Note: the PDK is modified. The flow below ran on ASAP7 with modified .lib files, in which the cells' delays, pin capacitances and power were randomly rescaled. The results are therefore not those of the original ASAP7. The other PDK files (.lef, .gds, wire RC) are unchanged.

## src/rtl/scan_chain_driver_if.sv

```systemverilog
`timescale 1ns/1ps
// Command/response and chain-pin bundle between the wrapper controller, the driver and the scan chain.
// Latency: none, wires only.
// Backpressure: cmd_valid/cmd_ready and rsp_valid/rsp_ready handshakes; chain pins are unflowcontrolled.
interface scan_chain_driver_if #(
    parameter int CHAIN_LEN = 8
);
    logic                 cmd_valid;
    logic                 cmd_ready;
    logic [CHAIN_LEN-1:0] cmd_pattern;
    logic                 cmd_capture;
    logic                 rsp_valid;
    logic                 rsp_ready;
    logic [CHAIN_LEN-1:0] rsp_data;
    logic                 chain_si;
    logic                 chain_so;
    logic                 se;
    logic                 busy;

    // The driver itself: owns cmd_ready, the response and the chain control pins.
    modport master (
        input  cmd_valid,
        input  cmd_pattern,
        input  cmd_capture,
        input  rsp_ready,
        input  chain_so,
        output cmd_ready,
        output rsp_valid,
        output rsp_data,
        output chain_si,
        output se,
        output busy
    );

    // The surroundings: controller issues commands, chain returns serial data.
    modport slave (
        output cmd_valid,
        output cmd_pattern,
        output cmd_capture,
        output rsp_ready,
        output chain_so,
        input  cmd_ready,
        input  rsp_valid,
        input  rsp_data,
        input  chain_si,
        input  se,
        input  busy
    );
endinterface

```

## src/rtl/scan_chain_driver.sv

```systemverilog
`timescale 1ns/1ps
// Serially loads a pattern into a scan chain, optionally captures once, unloads and returns the response.
// Latency: rsp_valid 2*CHAIN_LEN+1 cycles after accept, one more with a capture cycle.
// Backpressure: one command in flight; cmd_ready low until the response is consumed, response held while rsp_ready low.
module scan_chain_driver #(
    parameter int   CHAIN_LEN = 8,
    parameter logic FILL_BIT  = 1'b0
) (
    input  logic                   CLK,
    input  logic                   CoreIN_RESET,
    scan_chain_driver_if.master    bus
);

    localparam int CNT_W = (CHAIN_LEN > 1) ? $clog2(CHAIN_LEN) : 1;
    localparam logic [CNT_W-1:0] LAST_CNT = CNT_W'(CHAIN_LEN - 1);

    typedef enum logic [2:0] {
        IDLE,
        LOAD,
        CAPTURE,
        UNLOAD,
        RESP
    } stateT;

    stateT state;
    stateT nextState;

    logic [CNT_W-1:0]     bitCnt;
    logic [CHAIN_LEN-1:0] patReg;
    logic [CHAIN_LEN-1:0] patShifted;
    logic [CHAIN_LEN-1:0] rspReg;
    logic [CHAIN_LEN-1:0] rspShifted;
    logic                 captureReg;

    logic seReg;
    logic siReg;
    logic cmdReadyReg;
    logic rspValidReg;
    logic busyReg;

    logic seNext;
    logic siNext;
    logic cmdReadyNext;
    logic rspValidNext;
    logic busyNext;

    logic lastBit;
    logic accept;

    // Every chain-facing and handshake output comes straight from a flop.
    assign bus.se        = seReg;
    assign bus.chain_si  = siReg;
    assign bus.cmd_ready = cmdReadyReg;
    assign bus.rsp_valid = rspValidReg;
    assign bus.rsp_data  = rspReg;
    assign bus.busy      = busyReg;

    assign lastBit = (bitCnt == LAST_CNT);
    assign accept  = bus.cmd_valid && cmdReadyReg;

    // Pattern moves up one place per load cycle so the next bit to send is always the MSB;
    // unloaded bits enter at the LSB so the first bit out ends up in the MSB.
    always_comb begin
        patShifted    = patReg << 1;
        rspShifted    = rspReg << 1;
        rspShifted[0] = bus.chain_so;
    end

    // State register.
    always_ff @(posedge CLK or posedge CoreIN_RESET) begin
        if (CoreIN_RESET) begin
            state <= IDLE;
        end else begin
            state <= nextState;
        end
    end

    // Next state plus the next value of each registered output.
    always_comb begin
        nextState    = state;
        seNext       = 1'b0;
        siNext       = FILL_BIT;
        cmdReadyNext = 1'b0;
        rspValidNext = 1'b0;
        case (state)
            IDLE: begin
                if (accept) begin
                    nextState = LOAD;
                    seNext    = 1'b1;
                    siNext    = bus.cmd_pattern[CHAIN_LEN-1];
                end else begin
                    cmdReadyNext = 1'b1;
                end
            end
            LOAD: begin
                if (lastBit) begin
                    nextState = captureReg ? CAPTURE : UNLOAD;
                    seNext    = !captureReg;
                end else begin
                    seNext = 1'b1;
                    siNext = patShifted[CHAIN_LEN-1];
                end
            end
            CAPTURE: begin
                nextState = UNLOAD;
                seNext    = 1'b1;
            end
            UNLOAD: begin
                if (lastBit) begin
                    nextState    = RESP;
                    rspValidNext = 1'b1;
                end else begin
                    seNext = 1'b1;
                end
            end
            RESP: begin
                if (bus.rsp_ready) begin
                    nextState    = IDLE;
                    cmdReadyNext = 1'b1;
                end else begin
                    rspValidNext = 1'b1;
                end
            end
            default: begin
                nextState = IDLE;
            end
        endcase
        busyNext = (nextState != IDLE);
    end

    // Registered control outputs; reset values appear immediately on reset assertion.
    always_ff @(posedge CLK or posedge CoreIN_RESET) begin
        if (CoreIN_RESET) begin
            seReg       <= 1'b0;
            siReg       <= FILL_BIT;
            cmdReadyReg <= 1'b0;
            rspValidReg <= 1'b0;
            busyReg     <= 1'b0;
        end else begin
            seReg       <= seNext;
            siReg       <= siNext;
            cmdReadyReg <= cmdReadyNext;
            rspValidReg <= rspValidNext;
            busyReg     <= busyNext;
        end
    end

    // Shift counter: restarts on every state change, advances through LOAD and UNLOAD only.
    always_ff @(posedge CLK or posedge CoreIN_RESET) begin
        if (CoreIN_RESET) begin
            bitCnt <= '0;
        end else if (nextState != state) begin
            bitCnt <= '0;
        end else if (state == LOAD || state == UNLOAD) begin
            bitCnt <= bitCnt + 1'b1;
        end
    end

    // Pattern latch and load shift register; the capture flag is held for the whole operation.
    always_ff @(posedge CLK or posedge CoreIN_RESET) begin
        if (CoreIN_RESET) begin
            patReg     <= '0;
            captureReg <= 1'b0;
        end else if (state == IDLE && accept) begin
            patReg     <= bus.cmd_pattern;
            captureReg <= bus.cmd_capture;
        end else if (state == LOAD) begin
            patReg <= patShifted;
        end
    end

    // Response register: collects chain_so during UNLOAD and otherwise holds its last value.
    always_ff @(posedge CLK or posedge CoreIN_RESET) begin
        if (CoreIN_RESET) begin
            rspReg <= '0;
        end else if (state == UNLOAD) begin
            rspReg <= rspShifted;
        end
    end

endmodule

```

## src/flat_wrapper.sv

```systemverilog
// flat-port wrapper written by rule: the top's interface ports become plain ports
module scan_chain_driver_flat 
#(
    parameter int   CHAIN_LEN = 8,
    parameter logic FILL_BIT  = 1'b0
)
  (CLK, CoreIN_RESET, bus_cmd_valid, bus_cmd_pattern, bus_cmd_capture, bus_rsp_ready, bus_chain_so, bus_cmd_ready, bus_rsp_valid, bus_rsp_data, bus_chain_si, bus_se, bus_busy);
  scan_chain_driver_if #(.CHAIN_LEN(CHAIN_LEN)) bus_i ();
  input  logic CLK;
  input  logic CoreIN_RESET;
  input wire logic [$bits(bus_i.cmd_valid)-1:0] bus_cmd_valid;
  input wire logic [$bits(bus_i.cmd_pattern)-1:0] bus_cmd_pattern;
  input wire logic [$bits(bus_i.cmd_capture)-1:0] bus_cmd_capture;
  input wire logic [$bits(bus_i.rsp_ready)-1:0] bus_rsp_ready;
  input wire logic [$bits(bus_i.chain_so)-1:0] bus_chain_so;
  output wire logic [$bits(bus_i.cmd_ready)-1:0] bus_cmd_ready;
  output wire logic [$bits(bus_i.rsp_valid)-1:0] bus_rsp_valid;
  output wire logic [$bits(bus_i.rsp_data)-1:0] bus_rsp_data;
  output wire logic [$bits(bus_i.chain_si)-1:0] bus_chain_si;
  output wire logic [$bits(bus_i.se)-1:0] bus_se;
  output wire logic [$bits(bus_i.busy)-1:0] bus_busy;
  assign bus_i.cmd_valid = bus_cmd_valid;
  assign bus_i.cmd_pattern = bus_cmd_pattern;
  assign bus_i.cmd_capture = bus_cmd_capture;
  assign bus_i.rsp_ready = bus_rsp_ready;
  assign bus_i.chain_so = bus_chain_so;
  assign bus_cmd_ready = bus_i.cmd_ready;
  assign bus_rsp_valid = bus_i.rsp_valid;
  assign bus_rsp_data = bus_i.rsp_data;
  assign bus_chain_si = bus_i.chain_si;
  assign bus_se = bus_i.se;
  assign bus_busy = bus_i.busy;
  scan_chain_driver #(.CHAIN_LEN(CHAIN_LEN), .FILL_BIT(FILL_BIT)) u_core (.CLK(CLK), .CoreIN_RESET(CoreIN_RESET), .bus(bus_i));
endmodule
```

## config.mk

```make
export PLATFORM = asap7
export DESIGN_NAME = scan_chain_driver_flat
export DESIGN_NICKNAME = d
export VERILOG_FILES = /design/src/rtl/scan_chain_driver_if.sv /design/src/rtl/scan_chain_driver.sv /design/src/flat_wrapper.sv
export SDC_FILE = /design/constraint.sdc
export NUM_CORES = 1
export LEC_CHECK = 0
export ABC_AREA = 1
export BUFFER_PORTS_ARGS = -buffer_cell BUFx2_ASAP7_75t_R
export CORE_ASPECT_RATIO = 2
export CORE_MARGIN = 2
export CORE_UTILIZATION = 33
export CORNER = TC
export DETAILED_ROUTE_END_ITERATION = 8
export PLACE_DENSITY_LB_ADDON = 0.25
export SLEW_MARGIN = 10
export SYNTH_ARGS = -nofsm -noshare
export SYNTH_HDL_FRONTEND = slang
export SYNTH_SLANG_ARGS = --single-unit
export TC_NLDM_LIB_FILES = /design/modified/asap7sc7p5t_AO_RVT_TT_nldm_211120.lib /design/modified/asap7sc7p5t_INVBUF_RVT_TT_nldm_220122.lib /design/modified/asap7sc7p5t_OA_RVT_TT_nldm_211120.lib /design/modified/asap7sc7p5t_SIMPLE_RVT_TT_nldm_211120.lib /design/modified/asap7sc7p5t_SEQ_RVT_TT_nldm_220123.lib
```

## constraint.sdc

```tcl
# times in ps, capacitances in fF
create_clock -name CLK -period 290 [get_ports CLK]
set_input_delay 87 -clock CLK [delete_from_list [all_inputs] [get_ports CLK]]
set_output_delay 87 -clock CLK [all_outputs]
set_load 3 [all_outputs]
```

## asap7_excerpts/config.mk

```make
# Some lines of asap7/config.mk
# A value set with ?= is a default, which the design's own settings replace.
export DONT_USE_CELLS          = *x1p*_ASAP7* *xp*_ASAP7*
export DONT_USE_CELLS          += SDF* ICG*
export IO_PLACER_H             ?= M4
export IO_PLACER_V             ?= M5
export PLACE_DENSITY ?= 0.60
export MIN_ROUTING_LAYER       ?= M2
export MIN_CLK_ROUTING_LAYER   ?= M4
export MAX_ROUTING_LAYER       ?= M7
```

## asap7_excerpts/tech.lef

```lef
# Some lines of asap7/lef/asap7_tech_1x_201209.lef
LAYER M1
  TYPE ROUTING ;
  DIRECTION VERTICAL ;
  PITCH 0.036 ;
  WIDTH 0.018 ;
END M1
LAYER M2
  TYPE ROUTING ;
  DIRECTION HORIZONTAL ;
  WIDTH 0.018 ;
  PITCH 0.045 0.036 ;
END M2
LAYER M3
  TYPE ROUTING ;
  DIRECTION VERTICAL ;
  PITCH 0.036 ;
  WIDTH 0.018 ;
END M3
LAYER M4
  TYPE ROUTING ;
  DIRECTION HORIZONTAL ;
  PITCH 0.048 ;
  WIDTH 0.024 ;
END M4
LAYER M5
  TYPE ROUTING ;
  DIRECTION VERTICAL ;
  PITCH 0.048 ;
  WIDTH 0.024 ;
END M5
LAYER M6
  TYPE ROUTING ;
  DIRECTION HORIZONTAL ;
  PITCH 0.064 ;
  WIDTH 0.032 ;
END M6
LAYER M7
  TYPE ROUTING ;
  DIRECTION VERTICAL ;
  PITCH 0.064 ;
  WIDTH 0.032 ;
  TYPE ROUTING ;
  DIRECTION VERTICAL ;
END M7
# Some lines of asap7/lef/asap7sc7p5t_28_R_1x_220121a.lef
SITE asap7sc7p5t
  CLASS CORE ;
  SIZE 0.054 BY 0.270 ;
END asap7sc7p5t
```

## asap7_excerpts/setRC.tcl

```tcl
# Some lines of asap7/setRC.tcl
# kohm/um and fF/um, for estimates until the routed wires are extracted.
set_layer_rc -layer M2 -resistance 4.62311E-02 -capacitance 1.84542E-01
set_layer_rc -layer M3 -resistance 3.63251E-02 -capacitance 1.53955E-01
set_layer_rc -layer M4 -resistance 2.03083E-02 -capacitance 1.89434E-01
set_layer_rc -layer M5 -resistance 1.93005E-02 -capacitance 1.71593E-01
set_layer_rc -layer M6 -resistance 1.18619E-02 -capacitance 1.76146E-01
set_layer_rc -layer M7 -resistance 1.25311E-02 -capacitance 1.47030E-01
set_wire_rc -signal -resistance 3.23151E-02 -capacitance 1.73323E-01
set_wire_rc -clock -resistance 5.13971E-02 -capacitance 1.44549E-01
```

## asap7_excerpts/modified/cells.lib

```liberty
/* modified .lib (not the original values) */
/* An excerpt, not the whole library; the values are the modified ones that the flow read. Cells:
   for some kinds of gate, the type with the most total area after synthesis of the first run. Some
   cells of the worst setup path after layout of the first run are included. Some of that path's
   arcs have their delay table, with only the index points near the path's slews and loads. The
   other tables are samples, cut to their first index points. Units and nominal conditions, the same
   in each file, are given once. Everything else is left out. */
/* /design/modified/asap7sc7p5t_AO_RVT_TT_nldm_211120.lib (modified) */
library (asap7sc7p5t_AO_RVT_TT_nldm_211120) {
  delay_model : table_lookup;
  capacitive_load_unit (1,ff);
  leakage_power_unit : "1pW";
  time_unit : "1ps";
  voltage_unit : "1V";
  nom_voltage : 0.7;
  lu_table_template (delay_template_7x7_x1) {
    variable_1 : input_net_transition;
    variable_2 : total_output_net_capacitance;
  }
  cell (AO21x1_ASAP7_75t_R) {
    area : 0.08748;
    leakage_power () {
      value : 148.026;
    }
    pin (Y) {
      direction : output;
      function : "(A1 * A2) + (B)";
      max_capacitance : 46.08;
      timing () {
        related_pin : "A1";
        timing_sense : positive_unate;
        timing_type : combinational;
        cell_rise (delay_template_7x7_x1) {
          index_1 ("5, 10, 20");
          index_2 ("0.72, 1.44, 2.88");
          values ( \
            "17.5016, 20.9368, 27.1787", \
            "18.6646, 22.098, 28.3343", \
            "20.8007, 24.2378, 30.4868" \
          );
        }
      }
    }
    pin (A1) {
      direction : input;
      capacitance : 0.522663;
    }
    pin (A2) {
      direction : input;
      capacitance : 0.535819;
    }
    pin (B) {
      direction : input;
      capacitance : 0.536493;
    }
  }
}
/* /design/modified/asap7sc7p5t_INVBUF_RVT_TT_nldm_220122.lib (modified) */
library (asap7sc7p5t_INVBUF_RVT_TT_nldm_211120) {
  lu_table_template (delay_template_7x7_x1) {
    variable_1 : input_net_transition;
    variable_2 : total_output_net_capacitance;
  }
  cell (BUFx2_ASAP7_75t_R) {
    area : 0.0729;
    pin (Y) {
      direction : output;
      function : "A";
      max_capacitance : 92.16;
      timing () {
        related_pin : "A";
        timing_sense : positive_unate;
        timing_type : combinational;
        cell_rise (delay_template_7x7_x1) {
          index_1 ("20, 40, 80");
          index_2 ("2.88, 5.76, 11.52");
          values ( \
            "22.7083, 28.0662, 38.3055", \
            "27.6256, 33.0394, 43.3224", \
            "34.2543, 39.7074, 50.0457" \
          );
        }
      }
    }
    pin (A) {
      direction : input;
      capacitance : 0.395366;
    }
  }
  cell (BUFx3_ASAP7_75t_R) {
    area : 0.08748;
    pin (Y) {
      direction : output;
      function : "A";
      max_capacitance : 92.16;
      timing () {
        related_pin : "A";
        timing_sense : positive_unate;
        timing_type : combinational;
        cell_fall (delay_template_7x7_x1) {
          index_1 ("5, 10, 20");
          index_2 ("11.52, 23.04");
          values ( \
            "26.0551, 37.3487", \
            "27.5866, 38.8873", \
            "30.6837, 41.974" \
          );
        }
      }
    }
    pin (A) {
      direction : input;
      capacitance : 0.465897;
    }
  }
  cell (BUFx6f_ASAP7_75t_R) {
    area : 0.1458;
    leakage_power () {
      value : 536.146;
    }
    pin (Y) {
      direction : output;
      function : "A";
      max_capacitance : 184.32;
    }
    pin (A) {
      direction : input;
      capacitance : 0.890124;
    }
  }
  cell (INVx1_ASAP7_75t_R) {
    area : 0.04374;
    leakage_power () {
      value : 82.8773;
    }
    pin (Y) {
      direction : output;
      function : "!A";
      max_capacitance : 46.08;
    }
    pin (A) {
      direction : input;
      capacitance : 0.657124;
    }
  }
  cell (INVx2_ASAP7_75t_R) {
    area : 0.05832;
    pin (Y) {
      direction : output;
      function : "!A";
      max_capacitance : 92.16;
      timing () {
        related_pin : "A";
        timing_sense : negative_unate;
        timing_type : combinational;
        cell_rise (delay_template_7x7_x1) {
          index_1 ("20, 40, 80");
          index_2 ("1.44, 2.88");
          values ( \
            "13.1741, 17.6348", \
            "17.694, 23.8994", \
            "23.8296, 32.4187" \
          );
        }
      }
    }
    pin (A) {
      direction : input;
      capacitance : 1.26438;
    }
  }
}
/* /design/modified/asap7sc7p5t_OA_RVT_TT_nldm_211120.lib (modified) */
library (asap7sc7p5t_OA_RVT_TT_nldm_211120) {
  lu_table_template (delay_template_7x7_x1) {
    variable_1 : input_net_transition;
    variable_2 : total_output_net_capacitance;
  }
  power_lut_template (power_template_7x7_x1) {
    variable_1 : input_transition_time;
    variable_2 : total_output_net_capacitance;
  }
  cell (OAI21x1_ASAP7_75t_R) {
    area : 0.11664;
    leakage_power () {
      value : 158.296;
    }
    pin (Y) {
      direction : output;
      function : "(!A1 * !A2) + (!B)";
      max_capacitance : 46.08;
      timing () {
        related_pin : "A1";
        timing_sense : negative_unate;
        timing_type : combinational;
        cell_rise (delay_template_7x7_x1) {
          index_1 ("5, 10");
          index_2 ("0.72, 1.44, 2.88");
          values ( \
            "10.125, 12.9178, 18.4605", \
            "11.6116, 14.4325, 20.0101" \
          );
        }
      }
      internal_power () {
        related_pin : "B";
        when : "(!A1 * A2)";
        rise_power (power_template_7x7_x1) {
          index_1 ("5, 10");
          index_2 ("0.72, 1.44");
          values ( \
            "0.452221, 0.457078", \
            "0.439049, 0.447846" \
          );
        }
      }
    }
    pin (A1) {
      direction : input;
      capacitance : 0.901044;
    }
    pin (A2) {
      direction : input;
      capacitance : 0.771523;
    }
    pin (B) {
      direction : input;
      capacitance : 1.01306;
    }
  }
}
/* /design/modified/asap7sc7p5t_SIMPLE_RVT_TT_nldm_211120.lib (modified) */
library (asap7sc7p5t_SIMPLE_RVT_TT_nldm_211120) {
  lu_table_template (delay_template_7x7_x1) {
    variable_1 : input_net_transition;
    variable_2 : total_output_net_capacitance;
  }
  power_lut_template (power_template_7x7_x1) {
    variable_1 : input_transition_time;
    variable_2 : total_output_net_capacitance;
  }
  cell (NAND2x1_ASAP7_75t_R) {
    area : 0.08748;
    leakage_power () {
      value : 145.064;
    }
    pin (Y) {
      direction : output;
      function : "(!A) + (!B)";
      max_capacitance : 46.08;
      timing () {
        related_pin : "A";
        timing_sense : negative_unate;
        timing_type : combinational;
        cell_rise (delay_template_7x7_x1) {
          index_1 ("5, 10, 20");
          index_2 ("0.72, 1.44, 2.88");
          values ( \
            "9.33939, 12.0072, 17.2105", \
            "10.8833, 13.6386, 18.8246", \
            "14.1756, 16.879, 22.1293" \
          );
        }
      }
    }
    pin (A) {
      direction : input;
      capacitance : 0.990183;
    }
    pin (B) {
      direction : input;
      capacitance : 0.990331;
    }
  }
  cell (NOR2x1_ASAP7_75t_R) {
    area : 0.08748;
    leakage_power () {
      value : 92.731;
    }
    pin (Y) {
      direction : output;
      function : "(!A * !B)";
      max_capacitance : 46.08;
      timing () {
        related_pin : "A";
        timing_sense : negative_unate;
        timing_type : combinational;
        cell_rise (delay_template_7x7_x1) {
          index_1 ("5, 10, 20");
          index_2 ("0.72, 1.44");
          values ( \
            "8.54645, 11.13", \
            "9.93105, 12.535", \
            "12.1294, 15.0269" \
          );
        }
      }
      internal_power () {
        related_pin : "B";
        rise_power (power_template_7x7_x1) {
          index_1 ("5, 10, 20");
          index_2 ("0.72, 1.44");
          values ( \
            "0.348964, 0.355803", \
            "0.3379, 0.348424", \
            "0.330304, 0.335911" \
          );
        }
      }
    }
    pin (A) {
      direction : input;
      capacitance : 1.13154;
    }
    pin (B) {
      direction : input;
      capacitance : 1.14941;
    }
  }
  cell (OR3x1_ASAP7_75t_R) {
    area : 0.08748;
    leakage_power () {
      value : 215.355;
    }
    pin (Y) {
      direction : output;
      function : "(A) + (B) + (C)";
      max_capacitance : 46.08;
      timing () {
        related_pin : "A";
        timing_sense : positive_unate;
        timing_type : combinational;
        cell_rise (delay_template_7x7_x1) {
          index_1 ("5, 10");
          index_2 ("0.72, 1.44, 2.88");
          values ( \
            "19.824, 24.3838, 33.0492", \
            "22.3208, 26.872, 35.5511" \
          );
        }
      }
    }
    pin (A) {
      direction : input;
      capacitance : 0.615169;
    }
    pin (B) {
      direction : input;
      capacitance : 0.575184;
    }
    pin (C) {
      direction : input;
      capacitance : 0.575482;
    }
  }
  cell (TIEHIx1_ASAP7_75t_R) {
    area : 0.04374;
    leakage_power () {
      value : 1.29771;
    }
    pin (H) {
      direction : output;
      function : "1";
    }
  }
  cell (XOR2x2_ASAP7_75t_R) {
    area : 0.16038;
    leakage_power () {
      value : 411.587;
    }
    pin (Y) {
      direction : output;
      function : "(A * !B) + (!A * B)";
      max_capacitance : 92.16;
      timing () {
        related_pin : "A";
        timing_sense : positive_unate;
        timing_type : combinational;
        when : "!B";
        cell_rise (delay_template_7x7_x1) {
          index_1 ("5, 10");
          index_2 ("1.44, 2.88, 5.76");
          values ( \
            "24.1892, 28.2916, 35.3224", \
            "25.4559, 29.5555, 36.5862" \
          );
        }
      }
    }
    pin (A) {
      direction : input;
      capacitance : 1.02213;
    }
    pin (B) {
      direction : input;
      capacitance : 1.07895;
    }
  }
}
/* /design/modified/asap7sc7p5t_SEQ_RVT_TT_nldm_220123.lib (modified) */
library (asap7sc7p5t_SEQ_RVT_TT_nldm_220123) {
  lu_table_template (delay_template_7x7) {
    variable_1 : input_net_transition;
    variable_2 : total_output_net_capacitance;
  }
  power_lut_template (passive_power_template_7x1) {
    variable_1 : input_transition_time;
  }
  cell (DFFASRHQNx1_ASAP7_75t_R) {
    area : 0.37908;
    leakage_power () {
      value : 712.731;
    }
    pin (QN) {
      direction : output;
      function : "IQN";
      max_capacitance : 46.08;
      timing () {
        related_pin : "CLK";
        timing_sense : non_unate;
        timing_type : rising_edge;
        cell_fall (delay_template_7x7) {
          index_1 ("40, 80");
          index_2 ("0.72, 1.44");
          values ( \
            "66.1954, 72.326", \
            "74.8042, 80.9551" \
          );
        }
      }
    }
    pin (CLK) {
      direction : input;
      capacitance : 0.453641;
      internal_power () {
        when : "(!D * !RESETN * !SETN * !QN)";
        rise_power (passive_power_template_7x1) {
          index_1 ("5, 10");
          values ( \
            "0.253663, 0.250903" \
          );
        }
      }
    }
    pin (D) {
      direction : input;
      capacitance : 0.550445;
    }
    pin (RESETN) {
      direction : input;
      capacitance : 0.724994;
    }
    pin (SETN) {
      direction : input;
      capacitance : 1.05786;
    }
    ff (IQN,IQNN) {
      clear : "!SETN";
      clocked_on : "CLK";
      next_state : "!D";
      preset : "!RESETN";
    }
  }
}
```

# results with the modified .lib
# After elaboration in Yosys (flattened, before gate mapping)
# Cells that the tools add are included.
word_totals:
  register_bits: 27
  word_cells: 48
  output_inout_bits: 13
  in_bits: 14
classes:
  n_reduce_logical: 8
  n_addsub: 1
  eq_ne: 6
  muxes: 23
ops:
  columns: ["cell", "n"]
  rows:
  - ["2-to-1 mux 3 bit", 6]
  - ["one-hot mux 3 bit (5 select lines)", 1]
  - ["2-to-1 mux 7 bit", 2]
  - ["2-to-1 mux 1 bit", 10]
  - ["== test 3 x 2 -> 1 bit, second input constant", 2]
  - ["== test 3 bit, second input constant", 2]
  - ["one-hot mux 1 bit (2 select lines)", 3]
  - ["one-hot mux 1 bit (4 select lines)", 1]
  - ["nonzero test 2 bit", 2]
  - ["adder 3 x 1 -> 3 bit, second input constant", 1]
  - ["== test 3 x 1 -> 1 bit, second input constant", 1]
  - ["logical NOT 3 bit", 1]
  - ["!= test 3 bit", 1]
  - ["nonzero test 3 bit", 1]
  - ["logical AND 1 bit", 2]
  - ["logical NOT 1 bit", 1]
  - ["logical OR 1 bit", 1]

# Longest topological paths before layout
# Gate-level depths: netlist of the first run.
depth:
  depth_word: 5
  depth_mapped: 8
  mapped_depth_nobuf: 7

# Worst setup path before layout of the first run
# OpenSTA, ideal clock, no wires.
synth_timing:
  kind: "input-to-reg"
  startpoint: "input port bus_cmd_valid"
  endpoint: "register u_core.bitCnt[0]"
  required_ps: 269.1
  path_slack_ps: 69.0
  n_path_buf: 0
  arrival_time_ps: 200.0
  path_stages: 7
  setup_ps: 20.9
  path_cell_list: "INVx1 -> NOR2x1 -> NAND3x2 -> NAND2x2 -> OAI21x1 -> NAND2x2 -> NOR2x1"
synth_between:
  elab_chain_len: 5
  word_cells_on_any_way: 6
  classes_between: "eq/ne: 1; mux: 3; reduce/logical: 2"
synth_lines:
  columns: ["item", "line_no", "source"]
  rows:
  - ["from (decl)", "flat_wrapper.sv:11", "input wire logic [$bits(bus_i.cmd_valid)-1:0] bus_cmd_valid;"]
  - ["logical AND 1 bit (*)", "scan_chain_driver.sv:59", "assign accept = bus.cmd_valid && cmdReadyReg;"]
  - ["2-to-1 mux 3 bit (*)", "scan_chain_driver.sv:87", "if (accept) begin"]
  - ["one-hot mux 3 bit (5 select lines) (*)", "scan_chain_driver.sv:85", "case (state)"]
  - ["!= test 3 bit (*)", "scan_chain_driver.sv:152", "end else if (nextState != state) begin"]
  - ["2-to-1 mux 3 bit or nonzero test 2 bit (tied branches)", null, null]
  - ["to (signal assigned)", "scan_chain_driver.sv:155", "bitCnt <= bitCnt + 1'b1;"]
  - ["to (decl)", "scan_chain_driver.sv:28", "logic [CNT_W-1:0] bitCnt;"]
# Every way passes the cells marked *; elsewhere a longest branch is shown, timed or not.
# A chain may end at the register's enable or synchronous reset.

# Use of the excerpt's cells after synthesis of the first run
synth_cell_usage:
  columns: ["cell", "n", "area_um2"]
  rows:
  - ["DFFASRHQNx1", 25, 9.477]
  - ["NOR2x1", 22, 1.925]
  - ["OAI21x1", 10, 1.166]
  - ["AO21x1", 12, 1.050]
  - ["INVx1", 22, 0.962]
  - ["NAND2x1", 7, 0.612]
  - ["BUFx6f", 3, 0.437]
  - ["XOR2x2", 1, 0.160]
  - ["BUFx2", 2, 0.146]
  - ["OR3x1", 1, 0.087]
  - ["INVx2", 1, 0.058]
  - ["TIEHIx1", 1, 0.044]
  - ["other types (14)", 26, 3.470]
  - ["all cells", 133, 19.596]

# Slew, load and delay along the final worst setup path of the first run
# Extracted parasitics: loads include the wires, and delays are computed at the effective capacitance, not at the whole load.
layout_path_start:
  kind: "reg-to-output"
  launch_clk_at_ps: 44.2
layout_arcs:
  columns: ["cell", "pins", "edge_in_out", "wire_delay_in_ps", "in_slew_ps", "fanout", "load_fF", "cell_delay_ps"]
  rows:
  - ["DFFASRHQNx1", "CLK -> QN", "rise -> fall", 0.0, 40.7, 1, 0.51, 64.5]
  - ["BUFx3", "A -> Y", "fall -> fall", 0.0, 19.8, 8, 11.98, 29.6]
  - ["INVx2", "A -> Y", "fall -> rise", 2.4, 31.2, 3, 2.74, 20.5]
  - ["BUFx2", "A -> Y", "rise -> rise", 0.2, 23.8, 1, 3.21, 24.1]
layout_path_end:
  arrival_time_ps: 186.0
  required_ps: 203.0
  path_slack_ps: 17.0

# results with the modified .lib
==> results of run 1 <==
sequential cells by signal (all words and copies together) (netlist names):
name                  count
u_core.bus.rsp_data       8
u_core.bus.busy           1
u_core.captureReg         1
u_core.bitCnt             3
u_core.bus.chain_si       1
u_core.bus.cmd_ready      1
u_core.state              3
u_core.patReg             7
power groups by stage:
stage / registers [µW] / clock network [µW] / logic (µW)
4_1_cts: 169 / 52.9 / 308
6_report: 168 / 51.3 / 305
3_5_place_dp: 172 / 0 / 307
2_1_floorplan: 165 / 0 / 273
3_3_place_gp: 172 / 0 / 303
5_1_grt: 171 / 55.6 / 321
metal layers:
metal | GRT usage (%) | share of wire, %
M2 | 5.11 | 28
M3 | 7.61 | 60
M4 | 1.57 | 6.9
M5 | 1.45 | 5.3
M6 | 0 | 0
M7 | 0 | 0
final cells by class:
type,instances,area (µm²)
Clock buffer,3,0.219
Timing Repair Buffer,31,2.33
Clock inverter,1,0.0875
Tie cell,25,1.09
Multi-Input combinational cell,73,7.93
Fill cell,323,31.4
Inverter,28,1.44
Tap cell,78,2.27
Sequential cell,25,9.48
cell usage after synthesis (all sizes together):
library cell	number	share of area, %
OR3	1	0.45
OA22	3	2.2
BUF	6	3.6
TIEHI	1	0.22
AOI22	3	2.2
AO22	1	0.74
AO32	1	0.60
INV	28	7.4
OAI21	10	6.0
OA21	2	1.0
NAND3	1	1.5
NAND2	10	5.4
DFFASRHQN	25	48
AO21	13	5.9
NOR2	25	12
XOR2	1	0.82
NOR3	2	1.6
how the worst max path moves through the flow:
stage,cells past startpoint,endpoint
6_report,3,bus_se
5_1_grt,3,bus_se
4_1_cts,2,bus_rsp_valid
3_5_place_dp,7,u_core.bitCnt[0]
3_3_place_gp,7,u_core.bitCnt[0]
2_1_floorplan,7,u_core.bitCnt[0]
logic make-up (layout without fill, tap and decap cells):
group                     after synthesis  count (layout)  share of synthesized area, %
other                                   1              25                         0.223
AOI/OAI and AO/OA                      33              33                          18.7
DFF                                    25              25                          48.4
and+or+nand+nor                        39              39                          21.0
buffers and inverters                  34              63                          10.9
xor gates and xnor gates                1               1                         0.818
tightest hold or removal path: stages:
cell	delay (ps)
BUFx2	14
AOI22x1	9
OAI21x1	7
timing repair:
action                                 CTS  global route
setup buffers                            0             2
endpoints found under the hold margin    0             0
setup endpoints to repair                0             1
gates resized for setup                  0             0
hold buffers                             0             0
stage by stage:
step	power, µW	instance area [µm²]	setup slack (ps)
after floorplan	438	20.6	69.0
after global placement	474	24.4	40.5
after detailed placement	479	24.4	32.8
after CTS	530	24.7	5.01
after global routing	547	24.9	9.17
final	524	24.9	17.0
==> metrics.cfg, run 1 <==
[timing]
rsz0062_at_grt=false
hold_viol=0
post-route-period-util_pct=94.1
hold_slack_ps=50.1
tns_ps=0
skew_ps=5.24
drv_slew=0
relSlewSlack_pct=76.9
period_minus_slack_ps=273
setup_violations=0
max_clock_freq_mhz=3660
worst_pin_slew_ps=73.9

[drt]
dr_wl_m4_um=25
wl_um=360
drc=0
dr.pass1.iters=2
dr_total_vias=1211
drt-initial-drc-count=14
antenna_left=0
wl_m3_um=215
m2Wirelength_um=99
wl_per_cell_um=1.36
drt-vias-per-instance=4.59

[cells_and_area]
post-route-util_pct=44.2
layout_common_cells=BUFx2, DFFASRHQNx1, TIEHIx1, INVx1, NOR2x1
syn_to_final_growth_pct=26.9
stdcell_count=264
layout_commonest_cell=BUFx2
fin_nets=201
final_layout_size_suffix_gt1_share_pct=30.1
diodes=0

[worst_setup_path]
cp-startpoint=u_core.state[0]
cpLargestDelayFamily=buffers and inverters
r2r-end=u_core.bitCnt[0]
worstPathArrival_ps=186
r2r_setup_slack_ps=42
cp.required_ps=203
crit_type=reg2out
slowest_delay_ps=65
worst-path-buf-inv=3
timing.critical_path.to_type=output port
r2r_cells=9
slowest_stage=DFFASRHQNx1
crit_path_max_fanout=8
start_kind=register
crit_chain=BUFx3, INVx2, BUFx2
reg2reg_from=u_core.state[2]

[clock_tree]
clockBufferDepth=2
cts_root_buffer=BUFx2
htreeDepth=1
path_clk_slew_ps=41
cts_inserted_buffers=3
cts.sink_count=25
cts_tree=done
clock_latency_ps=45

[power]
irDropWorstVdd_v=0.00755
p_int_uw=300
comb_power_share_pct=58.1
p_leak_uw=0.0248
swShare_pct=42.9
switchingPower_uw=225
clockPowerShare_pct=9.8
powerDensity_nw_per_um2=21100
power_frac_seq_pct=32.1

[yosys]
ys.warnings.count=1
synth_seq_area_share_pct=48.4
postSynthCellCount=133
synth_seq_cells=25
synth_cell_types=26
synthesis.area_um2=19.6
avgSynthCellArea_um2=0.147

[grt]
grt_max_degree=26
grt_pass1_vias=1267
grt_use_total_pct=3.28
grt_pass1_wl_um=596
grt-ovfl-total=0

[hold_path]
hold_path_class=in2reg
min_path_cells=3
hold_end=u_core.patReg[5]
hold_start=bus_cmd_pattern[5]

[run_status]
status=complete, no violations

[floorplanning]
start_util_pct=34.8
io_pins=27
dieArea_um2=141
die_x_um=9.45
core-area_um2=56.3
std_cell_rows=39
dieHeight_um=14.9

[place]
gp_routability_congestion=0.487
dp.cells=258
port_buffers=26
place_hpwl_um=304

[flow_run]
cap_violations=0

Note: power is estimated with default switching activity, not from simulation.
==> run 2, diff against run 1 <==
--- a/config.mk
+++ b/config.mk
@@ -6,13 +6,13 @@
 export NUM_CORES = 1
 export LEC_CHECK = 0
 export ABC_AREA = 1
-export BUFFER_PORTS_ARGS = -buffer_cell BUFx2_ASAP7_75t_R
+export BUFFER_PORTS_ARGS = -buffer_cell BUFx4_ASAP7_75t_R
 export CORE_ASPECT_RATIO = 2
 export CORE_MARGIN = 2
 export CORE_UTILIZATION = 33
 export CORNER = TC
 export DETAILED_ROUTE_END_ITERATION = 8
-export PLACE_DENSITY_LB_ADDON = 0.25
+export PLACE_DENSITY_LB_ADDON = 0.2
 export SLEW_MARGIN = 10
 export SYNTH_ARGS = -nofsm -noshare
 export SYNTH_HDL_FRONTEND = slang
# results with the modified .lib
==> metrics.cfg, run 2 (same netlist as run 1, synthesis figures left out) <==
[drt]
wl_um=343
wl_per_cell_um=1.31
drt-initial-drc-count=42
antenna_left=0
drc=0
dr_total_vias=1212
drt-vias-per-instance=4.63
dr.pass1.iters=2

[cells_and_area]
fin_nets=199
largest_reg_flops=8
final_layout_size_suffix_gt1_share_pct=29.3
stdcell_count=262
layout_common_cells=BUFx4, DFFASRHQNx1, TIEHIx1, INVx1, NOR2x1
syn_to_final_growth_pct=29.8
diodes=0
layout_commonest_cell=BUFx4

[power]
p_leak_uw=0.0264
swShare_pct=40.2
clockPowerShare_pct=9.7
p_int_uw=327
power_frac_seq_pct=30.8
comb_power_share_pct=59.4
irDropWorstVdd_v=0.00769
powerDensity_nw_per_um2=21500
switchingPower_uw=220

[timing]
hold_slack_ps=56.3
max_clock_freq_mhz=3540
post-route-period-util_pct=97.4
drv_slew=0
period_minus_slack_ps=282
worst_pin_slew_ps=82.4
setup_violations=0
hold_viol=0
tns_ps=0
fin_ws_ps=7.65
skew_ps=3.36
relSlewSlack_pct=74.3
rsz0062_at_grt=false

[floorplanning]
dieHeight_um=14.9
std_cell_rows=39
core-area_um2=56.3
die_x_um=9.45
start_util_pct=34.8
dieArea_um2=141
io_pins=27

[clock_tree]
clock_latency_ps=42
clockBufferDepth=2
htreeDepth=1
cts_root_buffer=BUFx2
cts.sink_count=25
cts_tree=done
cts_inserted_buffers=3
ctsHoldBuffers=0
path_clk_slew_ps=35
ctsResizeCount=0
cts_setup_buffers=0

[grt]
grt_use_total_pct=3.20
grt_pass1_wl_um=592
grt_pass1_vias=1213
grt-ovfl-total=0
grt_max_degree=26

[hold_path]
hold_end=u_core.patReg[5]
hold_path_class=reg2reg
hold_start=u_core.patReg[5]
min_path_cells=1

[worst_setup_path]
slowest_delay_ps=101
crit_type=reg2out
crit_chain=INVx6, BUFx4
reg2reg_from=u_core.state[2]
start_kind=register
cp.required_ps=203
r2r-end=u_core.bitCnt[1]
worstPathArrival_ps=195
r2r_cells=7
timing.critical_path.to_type=output port
crit_path_max_fanout=4
slowest_stage=DFFASRHQNx1
r2r_setup_slack_ps=32

[place]
gp_routability_congestion=0.508
pre_cts_slack_ps=34.2
port_buffers=26
dp.cells=258
place_hpwl_um=291

[flow_run]
cap_violations=0

[run_status]
status=complete, no violations

-- run 2: area by class of cell --
cell class,instances,area (µm²)
clock buffer,4,0.306
fill,307,30.9
inverter,28,1.44
multi-input combinational,73,7.93
sequential,25,9.48
tap,78,2.27
tie,25,1.09
timing repair buffer,29,2.92
-- run 2: worst max-delay path by stage --
stage                     cells after the start             from  slack, ps                to
after floorplan                               7    bus_cmd_valid         69  u_core.bitCnt[0]
after global placement                        8    bus_cmd_valid         38  u_core.bitCnt[2]
final                                         2  u_core.state[2]          8     bus_rsp_valid
after global routing                          2  u_core.state[2]          1     bus_rsp_valid
after detailed placement                      7  u_core.state[2]         34  u_core.bitCnt[1]
after CTS                                     2  u_core.state[2]          5     bus_rsp_valid
-- run 2: worst max-delay path: cells and delay by family, from the launching register on --
family / cells / cell delay (ps)
buffers and inverters: 2 / 53
DFF: 1 / 101
-- run 2: routing by layer --
layer	track usage [%]	routed length, µm	vias up
M3	6.92	190	47
M7	0	0	-
M2	5.95	114	664
M6	0	0	0
M4	1.48	25	16
M5	1.11	12	0
M1	-	-	485
-- run 2: through the flow --
step | instance area (µm²) | power [µW] | util (%)
3_5_place_dp | 25.1 | 501 | 44.7
6_report | 25.4 | 547 | 45.2
5_1_grt | 25.4 | 571 | 45.2
4_1_cts | 25.4 | 554 | 45.2
3_3_place_gp | 25.1 | 497 | 44.7
2_1_floorplan | 20.6 | 438 | -
-- run 2: power by group through the flow --
stage                     logic [µW]  registers [µW]  clock network (µW)
after CTS                        329             169                55.1
after detailed placement         329             172                   0
final                            325             169                53.2
after floorplan                  273             165                   0
after global routing             342             171                57.8
after global placement           325             172                   0
==> run 3, diff against run 2 <==
--- a/config.mk
+++ b/config.mk
@@ -7,6 +7,8 @@
 export LEC_CHECK = 0
 export ABC_AREA = 1
 export BUFFER_PORTS_ARGS = -buffer_cell BUFx4_ASAP7_75t_R
+export CELL_PAD_IN_SITES_DETAIL_PLACEMENT = 1
+export CELL_PAD_IN_SITES_GLOBAL_PLACEMENT = 1
 export CORE_ASPECT_RATIO = 2
 export CORE_MARGIN = 2
 export CORE_UTILIZATION = 33
# results with the modified .lib
==> metrics.cfg, run 3 (same netlist as run 1, synthesis figures left out) <==
[floorplanning]
core-area_um2=56.3
dieArea_um2=141
std_cell_rows=39
start_util_pct=34.8
io_pins=27
dieHeight_um=14.9
die_x_um=9.45

[timing]
setup_violations=0
worst_pin_slew_ps=69.7
drv_slew=0
max_clock_freq_mhz=3640
period_minus_slack_ps=275
tns_ps=0
rsz0062_at_grt=false
post-route-period-util_pct=94.7
relSlewSlack_pct=78.2
fin_ws_ps=15.4
hold_viol=0
skew_ps=4.34

[cells_and_area]
diodes=0
fin_nets=202
layout_common_cells=BUFx4, DFFASRHQNx1, TIEHIx1, INVx1, NOR2x1
layout_commonest_cell=BUFx4
final_layout_size_suffix_gt1_share_pct=30.5
syn_to_final_growth_pct=31.0
largest_reg_flops=8
stdcell_count=265
post-route-util_pct=45.6

[grt]
grt_max_degree=26
grt-ovfl-total=0
grt_pass1_wl_um=648
grt_use_total_pct=3.59
grt_pass1_vias=1310

[drt]
drc=0
wl_m3_um=236
dr.pass1.iters=2
drt-vias-per-instance=4.73
antenna_left=0
wl_per_cell_um=1.48
dr_wl_m4_um=23
m2Wirelength_um=119
wl_um=393
drt-initial-drc-count=22
dr_total_vias=1253

[place]
place_hpwl_um=330
gp_routability_congestion=0.502
dp.cells=259
port_buffers=26
pre_cts_slack_ps=37.3

[clock_tree]
cts_root_buffer=BUFx2
ctsHoldBuffers=0
path_clk_slew_ps=38
cts_inserted_buffers=3
cts.sink_count=25
clock_latency_ps=44
clockBufferDepth=2
cts_tree=done
htreeDepth=1

[run_status]
status=complete, no violations

[worst_setup_path]
worstPathArrival_ps=188
cp.required_ps=203
start_kind=register
crit_path_max_fanout=8
timing.critical_path.to_type=output port
crit_type=reg2out

[flow_run]
cap_violations=0

[power]
total_power_uw=547
powerDensity_nw_per_um2=21300
p_leak_uw=0.0271
irDropWorstVdd_v=0.00754

[hold_path]
hold_path_class=reg2reg

run 3: cell count changes in the layout (fill, tap and decap cells not counted):
cell | previous run | this run
BUFx3 | 4 | 6
INVx2 | 1 | 2
run 3: cell type report:
cell class | instances | area, µm²
Fill cell | 389 | 30.6
Sequential cell | 25 | 9.48
Multi-Input combinational cell | 73 | 7.93
Timing Repair Buffer | 32 | 3.18
Tap cell | 78 | 2.27
Inverter | 28 | 1.44
Tie cell | 25 | 1.09
Clock buffer | 3 | 0.219
Clock inverter | 1 | 0.0583
run 3: path summary, 6_finish.rpt:
path / start / to / slack [ps] / depth (start not counted)
worst min-delay path: u_core.patReg[5] / u_core.patReg[5] / 57 / 1
max in group asynchronous: CoreIN_RESET / u_core.state[1] / 199 / 3
worst max-delay path: u_core.state[0] / bus_se / 15 / 3
worst min register to register: u_core.patReg[5] / u_core.patReg[5] / 57 / 1
worst max register to register: u_core.state[2] / u_core.bitCnt[0] / 43 / 9
min in group asynchronous: CoreIN_RESET / u_core.bus.rsp_data[6] / 66 / 3
run 3: layer usage:
metal,up-vias,GRT usage (%),part of all wire [%]
M6,0,0,0
M2,699,5.97,30
M1,491,-,-
M7,-,0,0
M3,41,8.31,60
M5,0,1.42,3.1
M4,22,1.51,5.9
run 3: stage by stage:
step           hold slack [ps]  instance area, µm²
6_report                  56.8                25.7
2_1_floorplan             55.6                20.6
5_1_grt                   54.6                25.7
3_5_place_dp              60.1                25.2
3_3_place_gp              57.3                25.2
4_1_cts                   55.8                25.5
run 3: what timing repair did:
item | 4_1_cts | 5_1_grt
setup endpoints to repair | 0 | 1
setup buffers | 0 | 2
gates resized for setup | 0 | 0
run 3: report_power, final:
part / switching (µW) / internal [µW] / leakage (µW)
clock network: 30.6 / 18.3 / 0.000351
registers: 32.5 / 137 / 0.00987
logic: 163 / 166 / 0.0169
total: 226 / 321 / 0.0271
run 3: critical path, cell delays in order, from the launching register on:
cell and delay, ps:
DFFASRHQNx1 65, BUFx3 31, INVx2 20, BUFx4 27
